File: src/rtl/ctrl_pkg.sv
// Shared definitions for the wait-state control FSM: opcode map, state
// enumeration and the fetch-bus encodings.
package ctrl_pkg;

   localparam logic [3:0] OP_NOP = 4'h0;
   localparam logic [3:0] OP_LDO = 4'h1;
   localparam logic [3:0] OP_LDA = 4'h2;
   localparam logic [3:0] OP_LDR = 4'h3;
   localparam logic [3:0] OP_PRE = 4'h4;
   localparam logic [3:0] OP_STO = 4'h5;
   localparam logic [3:0] OP_ADD = 4'h6;
   localparam logic [3:0] OP_SHL = 4'h7;
   localparam logic [3:0] OP_SHR = 4'h8;
   localparam logic [3:0] OP_SUB = 4'h9;
   localparam logic [3:0] OP_INV = 4'hA;
   localparam logic [3:0] OP_AND = 4'hB;
   localparam logic [3:0] OP_OR  = 4'hC;
   localparam logic [3:0] OP_XOR = 4'hD;
   localparam logic [3:0] OP_JMP = 4'hE;
   localparam logic [3:0] OP_HLT = 4'hF;

   localparam logic [1:0] FETCH_NONE = 2'b00;
   localparam logic [1:0] FETCH_IR   = 2'b01;
   localparam logic [1:0] FETCH_OPND = 2'b10;

   typedef enum logic [3:0] {
      IDLE    = 4'd0,
      FETCH   = 4'd1,
      DECODE  = 4'd2,
      HALT    = 4'd3,
      LFETCH  = 4'd4,
      LDMEM   = 4'd5,
      STREAD  = 4'd6,
      STWRITE = 4'd7,
      SHORT   = 4'd8,
      LDR     = 4'd9,
      JUMP    = 4'd10
   } state_t;

endpackage

File: src/rtl/ctrl_wait_cnt.sv
// Wait-state down-counter: loads a hold count on state entry and
// counts down to zero, at which point the owning state may advance.
module ctrl_wait_cnt #(
   parameter int WAIT_W = 4
) (
   input  logic              clk,
   input  logic              rst,
   input  logic              load,
   input  logic              dec,
   input  logic [WAIT_W-1:0] load_val,
   output logic              zero
);

   logic [WAIT_W-1:0] cnt_q, cnt_d;

   // next count: load wins over decrement; saturate at zero
   always_comb begin
      cnt_d = cnt_q;
      if (load) begin
         cnt_d = load_val;
      end else if (dec && (cnt_q != {WAIT_W{1'b0}})) begin
         cnt_d = cnt_q - WAIT_W'(1);
      end else begin
         cnt_d = cnt_q;
      end
   end

   // count register
   always_ff @(posedge clk) begin
      if (rst) begin
         cnt_q <= {WAIT_W{1'b0}};
      end else begin
         cnt_q <= cnt_d;
      end
   end

   assign zero = (cnt_q == {WAIT_W{1'b0}});

endmodule

File: src/rtl/ctrl_fsm_ws.sv
// Multi-cycle RISC control FSM with per-memory wait states, latched
// opcode, illegal-opcode trap and resumable halt.
module ctrl_fsm_ws
   import ctrl_pkg::*;
#(
   parameter int OP_W     = 4,
   parameter int ROM_WAIT = 0,
   parameter int RAM_WAIT = 0,
   parameter int WAIT_W   = 4
) (
   input  logic            clk,
   input  logic            rst,
   input  logic [OP_W-1:0] ins,
   input  logic            resume,
   output logic            write_r,
   output logic            read_r,
   output logic            pc_en,
   output logic            pc_chg_en,
   output logic [1:0]      fetch,
   output logic            ac_ena,
   output logic            rom_ena,
   output logic            rom_read,
   output logic            ram_ena,
   output logic            ram_read,
   output logic            ram_write,
   output logic            ad_sel,
   output logic            halted,
   output logic            illegal
);

   localparam logic [WAIT_W-1:0] ROM_LD = WAIT_W'(ROM_WAIT);
   localparam logic [WAIT_W-1:0] RAM_LD = WAIT_W'(RAM_WAIT);

   state_t            state_q, state_d;
   logic [OP_W-1:0]   op_q, op_d;
   logic              cnt_zero;
   logic              cnt_load;
   logic [WAIT_W-1:0] cnt_val;
   logic              ins_ext;
   logic              op_legal;

   assign ins_ext  = |(ins >> 4);
   assign op_legal = ~|(op_q >> 4);

   // state and latched opcode
   always_ff @(posedge clk) begin
      if (rst) begin
         state_q <= IDLE;
         op_q    <= {OP_W{1'b0}};
      end else begin
         state_q <= state_d;
         op_q    <= op_d;
      end
   end

   // next state, opcode capture and illegal-opcode trap
   always_comb begin
      state_d = state_q;
      op_d    = op_q;
      illegal = 1'b0;
      case (state_q)
         IDLE:   state_d = FETCH;
         FETCH:  state_d = cnt_zero ? DECODE : FETCH;
         DECODE: begin
            op_d = ins;
            if (ins_ext) begin
               state_d = FETCH;
               illegal = 1'b1;
            end else begin
               case (ins[3:0])
                  OP_NOP:                         state_d = FETCH;
                  OP_HLT:                         state_d = HALT;
                  OP_LDR:                         state_d = LDR;
                  OP_LDO, OP_LDA, OP_STO, OP_JMP: state_d = LFETCH;
                  default:                        state_d = SHORT;
               endcase
            end
         end
         LFETCH: begin
            if (cnt_zero && op_legal) begin
               case (op_q[3:0])
                  OP_JMP:         state_d = JUMP;
                  OP_LDO, OP_LDA: state_d = LDMEM;
                  OP_STO:         state_d = STREAD;
                  default:        state_d = FETCH;
               endcase
            end else if (cnt_zero) begin
               state_d = FETCH;
            end else begin
               state_d = LFETCH;
            end
         end
         STREAD:                 state_d = STWRITE;
         LDMEM, STWRITE:         state_d = cnt_zero ? FETCH : state_q;
         SHORT, LDR, JUMP:       state_d = FETCH;
         HALT:                   state_d = resume ? FETCH : HALT;
         default:                state_d = IDLE;
      endcase
   end

   // wait count loaded on every state change, chosen by the memory the new state touches
   always_comb begin
      cnt_load = (state_d != state_q);
      case (state_d)
         FETCH, LFETCH: cnt_val = ROM_LD;
         LDMEM:         cnt_val = (op_q[3:0] == OP_LDA) ? RAM_LD : ROM_LD;
         STWRITE:       cnt_val = RAM_LD;
         default:       cnt_val = {WAIT_W{1'b0}};
      endcase
   end

   ctrl_wait_cnt #(
      .WAIT_W   (WAIT_W)
   ) u_wait (
      .clk      (clk),
      .rst      (rst),
      .load     (cnt_load),
      .dec      (1'b1),
      .load_val (cnt_val),
      .zero     (cnt_zero)
   );

   // Moore strobe decode; single-cycle strobes only fire on the last wait cycle
   always_comb begin
      write_r   = 1'b0;
      read_r    = 1'b0;
      pc_en     = 1'b0;
      pc_chg_en = 1'b0;
      fetch     = FETCH_NONE;
      ac_ena    = 1'b0;
      rom_ena   = 1'b0;
      rom_read  = 1'b0;
      ram_ena   = 1'b0;
      ram_read  = 1'b0;
      ram_write = 1'b0;
      ad_sel    = 1'b0;
      halted    = 1'b0;
      case (state_q)
         FETCH: begin
            rom_ena  = 1'b1;
            rom_read = 1'b1;
            fetch    = FETCH_IR;
         end
         DECODE: pc_en = 1'b1;
         LFETCH: begin
            rom_ena  = 1'b1;
            rom_read = 1'b1;
            fetch    = FETCH_OPND;
         end
         LDMEM: begin
            ad_sel  = 1'b1;
            write_r = cnt_zero;
            pc_en   = cnt_zero;
            if (op_q[3:0] == OP_LDA) begin
               ram_ena  = 1'b1;
               ram_read = 1'b1;
            end else begin
               rom_ena  = 1'b1;
               rom_read = 1'b1;
            end
         end
         STREAD: begin
            read_r = 1'b1;
            pc_en  = 1'b1;
         end
         STWRITE: begin
            read_r    = 1'b1;
            ad_sel    = 1'b1;
            ram_ena   = 1'b1;
            ram_write = 1'b1;
         end
         SHORT: begin
            read_r = 1'b1;
            ac_ena = 1'b1;
         end
         LDR: begin
            write_r = 1'b1;
            ac_ena  = 1'b1;
         end
         JUMP: begin
            pc_en     = 1'b1;
            pc_chg_en = 1'b1;
         end
         HALT:    halted = 1'b1;
         default: halted = 1'b0;
      endcase
   end

endmodule

File: config.mk
export PLATFORM = ihp-sg13g2
export DESIGN_NAME = ctrl_fsm_ws
export DESIGN_NICKNAME = d
export VERILOG_FILES = /design/src/rtl/ctrl_pkg.sv /design/src/rtl/ctrl_wait_cnt.sv /design/src/rtl/ctrl_fsm_ws.sv
export SDC_FILE = /design/constraint.sdc
export NUM_CORES = 1
export LEC_CHECK = 0
export ABC_AREA = 1
export BUFFER_PORTS_ARGS = -buffer_cell sg13g2_buf_4
export CORE_AREA = 18 18 81 84
export DETAILED_ROUTE_END_ITERATION = 12
export DIE_AREA = 0 0 99 102
export PLACE_DENSITY_LB_ADDON = 0.08
export SYNTH_ARGS = -nofsm -noshare
export SYNTH_HDL_FRONTEND = slang
export SYNTH_SLANG_ARGS = --single-unit
File: constraint.sdc
create_clock -name clk -period 3.1 [get_ports clk]
set_clock_uncertainty 0.2 [all_clocks]
set_input_delay 0.62 -clock clk [delete_from_list [all_inputs] [get_ports clk]]
set_output_delay 0.62 -clock clk [all_outputs]
set_load 0.05 [all_outputs]
==> summary.md, run 1 <==
| Metric | Value |
|---|---|
| Die width | `99 um` |
| R2r setup slk | `1530 ps` |
| CP peak stage delay | `290 ps` |
| Metal2 Resource Use GR | `12.60%` |
| Buffers added on ports | `20` |
| Congestion Overflow GR | `0` |
| Die ar. | `10100 um2` |
| Pwr Total | `517.3 uW` |
| Critical path data required time | `2280 ps` |
| CTS resizes | `0` |
| Most frequent cells in the layout | `37 x nand2_1, 21 x nor2_1, 20 x buf_4` |
| Starting density of the core | `42.71%` |
| Setup_tns | `0 ps` |
| Post-route ant nets | `0` |
| Mapped Area | `1713 um2` |
| GRT Metal4 Usage | `0.3291%` |
| Largest net degree at the start of global routing | `9` |
| Hold WS | `108.9 ps` |
| FF+latch count, synth | `12` |
| Worst-path maximum fanout | `8` |
| Hold path cells | `2` |
| Count of cell types in the netlist | `22` |
| HPWL after DPL | `2.870 mm` |
| Max-slew violation count | `0` |
| Drt pass-1 iters | `4` |
| Rel. slew slack | `87.76%` |
| H-tree Lvls | `1` |
| Synth Instances | `152` |
| Metal3 Use GR | `7.544%` |
| Synthesis-to-layout area growth | `21.50%` |
| Max clock buf depth | `2` |
| CORE AREA | `4010 um2` |
| Primary FF master, synth | `dfrbpq_1` |
| Reg2Reg Capture Point | `u_wait.cnt_q[0]$_SDFFE_PP0P_` |
| CP arrival | `1180 ps` |
| Global placement routability congestion | `0.4728` |
| CTS tree | `done` |
| Busiest grt layer | `Metal2` |
| VDD IR max | `0.002621 V` |
| RSZ-0062 raised after global routing | `false` |
| # fillers | `265` |
| Final min period | `2002 ps` |
| I/O pin cnt | `22` |
| Die Y | `102 um` |
| Global-route wire length before repair | `5.659 mm` |
| Vias per cell | `5.399` |
| Cts hold-fix bufs | `0` |
| Slowest-stage cell, CP | `nand3_1` |
| Final hold vios | `0` |
| Max cap viols | `0` |
| DR DRC count | `0` |
| Average wire per standard cell | `18.55 um` |
| Crit start category | `flip-flop` |
| Skew-Pair Late Insertion Delay | `170 ps` |
| Leading cell type in the layout, fill and taps excluded | `nand2_1` |
| Total track usage | `4.985%` |
| CTS root buf | `buf_2` |
| Drt total wl | `3.394 mm` |
| Post-synthesis sequential area ratio | `34.32%` |
| Inserted Diodes | `0` |
| Fin crit share | `64.59%` |
| Hold endpoint | `u_wait.cnt_q[3]$_SDFFE_PP0P_` |
| Crit. End Element | `primary output` |
| Avg Inst Size Synth | `11.27 um2` |
| Hold WC Path Type | `flip-flop to flip-flop` |
| Fmax | `0.4994 GHz` |
| FP Rows | `17` |
| # setup viols final | `0` |
| HP Start | `u_wait.cnt_q[3]$_SDFFE_PP0P_` |
| Starting DRT DRC Count | `62` |
| FF-to-FF path depth | `9` |
| Share of cells above drive strength 1 | `19.67%` |
| Worst reg2reg startpoint | `u_wait.cnt_q[0]$_SDFFE_PP0P_` |
| WS Path Type | `flip-flop to primary output` |
| Tapcells | `0` |
| Ys Warns | `1` |
| Max-fanout violation count | `0` |
| Leakage | `126.6 nW` |
| Final nets | `192` |
| Register clock-pin slew on the reported worst setup and hold paths | `70 ps` |
| CTS sink cnt | `12` |
| Pwr Density | `248.5 nW/um2` |
| Status | `completed` |
| Initial antenna violation count | `0` |
| Worst Tran Pin Value | `306.8 ps` |
| Setup Buffers After CTS | `0` |
| Via count | `988` |
| Vias in the first global route | `1006` |
| Total CTS buffers | `3` |
| CP Cell Sequence | `nor2_2 -> nand3_1 -> inv_1 -> nand2_1 -> o21ai_1 -> buf_4` |
registers in the layout, indices dropped and copies added, names as in the netlist:
signal / cells
op_q: 4
state_q: 4
u_wait.cnt_q: 4
synthesized netlist by cell type, types with 4 or more instances:
library cell  instances  area (um2)
nand2_1              37       268.5
nor3_1                6       54.43
a21oi_1              11       99.79
dfrbpq_1             12       587.9
nand2b_1              4       36.29
nand3_1              11       99.79
inv_1                19       103.4
nor2_1               21       152.4
nand2_2               6       65.32
nor2_2                4       43.55
o21ai_1               8       72.58
kinds of logic (layout without fill, tap and decap cells):
logic type             after synthesis  in the layout  synth area share [%]
other                                2             13                0.8475
AO/OA/AOI/OAI                       19             19                 10.06
buffers and inverters               25             45                 9.216
XOR/XNOR                             2              2                 1.695
flip-flops                          12             12                 34.32
AND/OR/NAND/NOR                     92             92                 43.86
worst max-delay path: cells and delay by family, from the launching register on:
family | cells | cell delay [ps]
flops | 1 | 210
buf+inv | 2 | 250
simple gates | 3 | 480
compound gates | 1 | 60
how the worst max path moves through the flow:
stage                                       startpoint                            to  slack (ps)
final                     u_wait.cnt_q[0]$_SDFFE_PP0P_                       write_r        1100
after global routing      u_wait.cnt_q[0]$_SDFFE_PP0P_                       write_r         970
after CTS                 u_wait.cnt_q[0]$_SDFFE_PP0P_                       write_r        1110
after detailed placement                        ins[1]  u_wait.cnt_q[0]$_SDFFE_PP0P_        1240
after global placement                          ins[1]  u_wait.cnt_q[3]$_SDFFE_PP0P_        1280
after floorplan                  state_q[2]$_SDFF_PP0_                       ram_ena         770
metal layers:
layer / wire length, um / up-vias / share of wire (%)
Metal2: 1722 / 428 / 51
Metal1: - / 533 / -
Metal3: 1513 / 27 / 45
Metal5: 0 / - / 0
Metal4: 158 / 0 / 4.7
report_power, final:
group | internal, mW | switching [mW]
clock network | 0.0195 | 0.0330
logic | 0.0703 | 0.144
registers | 0.236 | 0.0143
final cells by class:
| class | count | area, um2 | share of cell area [%] |
|---|---|---|---|
| multi-input combinational | 113 | 952.6 | 45.77 |
| sequential | 12 | 587.9 | 28.25 |
| timing repair buffer | 20 | 290.3 | 13.95 |
| inverter | 22 | 128.8 | 6.190 |
| tie | 13 | 94.35 | 4.534 |
| clock buffer | 3 | 27.22 | 1.308 |
metrics by stage:
stage | setup WS (ps) | cells | area, um2 | util, %
3_5_place_dp | 1241 | 180 | 2054 | 51.22
4_1_cts | 1109 | 183 | 2081 | 51.90
5_1_grt | 970.1 | 183 | 2081 | 51.90
2_1_floorplan | 774.9 | 163 | 1793 | -
6_report | 1098 | 183 | 2081 | 51.90
3_3_place_gp | 1283 | 180 | 2054 | 51.22
(Power assumes the default switching activity.)
==> run 2: changes to the inputs <==
- ABC_AREA: 1 -> 0
- clock period: 3.1 -> 1.98 ns (I/O delays scaled with it)
==> run 2 against run 1 <==
Against the previous run: count of clock-buffer cells in the layout unchanged; cell area increased by 0.70%; routed wire length up 2.4%; die area is the same; area after synthesis grew 0.74%; sequential cell count unchanged; sequential share of layout area down 0.20 points; total power rose by 16%; worst setup slack worse by 820 ps; sequential power is 40% higher.
==> summary.md, run 2 <==
| Metric | Value |
|---|---|
| Status | `completed` |
| Congestion Overflow GR | `0` |
| Register clock-pin slew on the reported worst setup and hold paths | `80 ps` |
| VDD IR max | `0.001768 V` |
| Starting DRT DRC Count | `111` |
| FF-to-FF path depth | `7` |
| WS Path Type | `flip-flop to primary output` |
| CP peak stage delay | `230 ps` |
| Hold WC Path Type | `flip-flop to flip-flop` |
| # setup viols final | `0` |
| Via count | `1001` |
| Worst Tran Pin Value | `231.7 ps` |
| Max cap viols | `0` |
| Largest net degree at the start of global routing | `9` |
| Yosys top cell by area | `dfrbpq_1` |
| Final non-filler cell area | `2096 um2` |
| CP Buf/Inv Count | `2` |
| Area of the multi-input gates | `1011 um2` |
| Vias in the first global route | `994` |
| Max clock buf depth | `2` |
| Critical path data required time | `1380 ps` |
| Pwr Density | `285.3 nW/um2` |
| DR DRC count | `0` |
| FF+latch count, synth | `12` |
| Drt pass-1 iters | `4` |
| H-tree Lvls | `1` |
| Vias per cell | `5.888` |
| Crit. End Element | `primary output` |
| Setup Buffers After CTS | `0` |
| Global placement routability congestion | `0.4754` |
| Tapcells | `0` |
| Total CTS buffers | `3` |
| Synthesis-to-layout area growth | `21.45%` |
| Worst reg2reg startpoint | `state_q[0]$_SDFF_PP0_` |
| Post-synthesis sequential area ratio | `34.07%` |
| HP Start | `op_q[1]$_SDFFE_PP0P_` |
| CORE AREA | `4010 um2` |
| Fin crit share | `86.17%` |
| Final hold vios | `0` |
| Share of cells above drive strength 1 | `16.47%` |
| CTS resizes | `0` |
| Placement Setup Slack | `343.7 ps` |
| Metal3 WL post-DR | `1.352 mm` |
| Hold path cells | `2` |
| Reg area | `587.9 um2` |
| Die Y | `102 um` |
| CTS tree | `done` |
| Total track usage | `5.225%` |
| Final Util | `52.26%` |
| Die ar. | `10100 um2` |
| Initial antenna violation count | `0` |
| Final Worst Setup Slack | `273.8 ps` |
| Crit start category | `flip-flop` |
| Buffers added on ports | `20` |
| Drt total wl | `3.477 mm` |
| Fmax | `0.5861 GHz` |
| Stages on worst setup path | `5` |
| Leading cell type in the layout, fill and taps excluded | `buf_4` |
| Leakage | `125.5 nW` |
| Average wire per standard cell | `20.45 um` |
| CP arrival | `1110 ps` |
| CTS sink cnt | `12` |
| Final min period | `1706 ps` |
| I/O pin cnt | `22` |
| Largest registers | `op_q: 4 flops, state_q: 4 flops, u_wait.cnt_q: 4 flops` |
| Most common cell in the netlist | `nand2_1` |
| Metal4 wire len | `112 um` |
| Most instantiated cells after synthesis | `17 x nand2_1, 14 x nor3_1, 13 x a21oi_1, 13 x nor2_1, 12 x dfrbpq_1` |
| Max-slew violation count | `0` |
| HPWL after DPL | `2.944 mm` |
| Slowest-stage cell, CP | `dfrbpq_1` |
| Synth Instances | `138` |
| Avg Inst Size Synth | `12.50 um2` |
| FP Rows | `17` |
| Post-route ant nets | `0` |
| Count of cell types in the netlist | `28` |
| # fillers | `253` |
| Worst-path maximum fanout | `8` |
| CTS root buf | `buf_2` |
| Rel. slew slack | `90.76%` |
| Cts hold-fix bufs | `0` |
| Skew-Pair Late Insertion Delay | `180 ps` |
| Ys Warns | `1` |
| Starting density of the core | `43.03%` |
| CP Cell Sequence | `nor4_2 -> buf_1 -> nand2_1 -> a21oi_1 -> buf_4` |
| Die width | `99 um` |
| Final nets | `179` |
| CP startpoint | `u_wait.cnt_q[0]$_SDFFE_PP0P_` |
| Global-route wire length before repair | `5.940 mm` |
| Mapped Area | `1725 um2` |
| Inserted Diodes | `0` |
| Most frequent cells in the layout | `20 x buf_4, 17 x nand2_1, 14 x nor3_1` |
| RSZ-0062 raised after global routing | `false` |
| CP top delay family | `buffers and inverters` |
| Primary FF master, synth | `dfrbpq_1` |
| Placed instance area | `2068 um2` |
| Metal2 wire length | `2.012 mm` |
| Yosys top cell area share | `34.07%` |
| Setup_tns | `0 ps` |
| Max-fanout violation count | `0` |
| Top cells by area, synth | `dfrbpq_1 34%, nor3_1 7.4%, nand2_1 7.2%` |
-- run 2: cell types whose count changed after synthesis, moves of 6 or more --
cell / delta
and2_1: +7
inv_1: -13
nor2_1: -8
nand3_1: -7
nand2_2: -6
nor3_1: +8
nand2_1: -20
-- run 2: path summary, 6_finish.rpt --
kind                            slack [ps]                      endpoint
worst max-delay path                   270                       write_r
worst min-delay path                   120          op_q[1]$_SDFFE_PP0P_
worst max register to register         360  u_wait.cnt_q[1]$_SDFFE_PP0P_
worst min register to register         120          op_q[1]$_SDFFE_PP0P_
-- run 2: kinds of logic (layout without fill, tap and decap cells) --
logic type | Yosys count | after routing | share of synthesized area (%)
AO/OA/AOI/OAI | 29 | 29 | 16.61
XOR/XNOR | 2 | 2 | 1.683
buffers and inverters | 15 | 36 | 6.520
flip-flops | 12 | 12 | 34.07
other | 2 | 13 | 0.8413
AND/OR/NAND/NOR | 78 | 78 | 40.28
-- run 2: layout make-up --
class | count | share of cell area, %
inverters | 6 | 1.558
repair buffers | 27 | 16.36
multi-input cells | 109 | 48.23
flip-flops and latches | 12 | 28.05
tie cells | 13 | 4.502
clock buffers | 3 | 1.299
-- run 2: through the flow --
step	hold WS (ps)	power, mW	instances
floorplan	78.10	0.4722	149
global placement	97.93	0.5207	167
detailed placement	102.2	0.5227	167
CTS	120.3	0.6003	170
global route	139.4	0.6269	170
finish	119.0	0.5979	170
-- run 2: power by group --
| part | total (mW) | switching [mW] | internal [mW] |
|---|---|---|---|
| registers | 0.351 | 0.0107 | 0.340 |
| clock network | 0.0826 | 0.0521 | 0.0305 |
| logic | 0.164 | 0.104 | 0.0600 |
| total | 0.598 | 0.167 | 0.431 |
-- run 2: worst min-delay path, delay by kind of cell, from the launching register on --
family             cells  cell delay (ps)
AOI/OAI and AO/OA      1               50
DFF                    1              200
and+or+nand+nor        1               40
-- run 2: routing by layer --
metal	global-route usage (%)	vias up	share of wire, %
Metal1	-	533	-
Metal2	13.92	437	58
Metal3	7.618	31	39
Metal4	0	0	3.2
Metal5	0	-	0
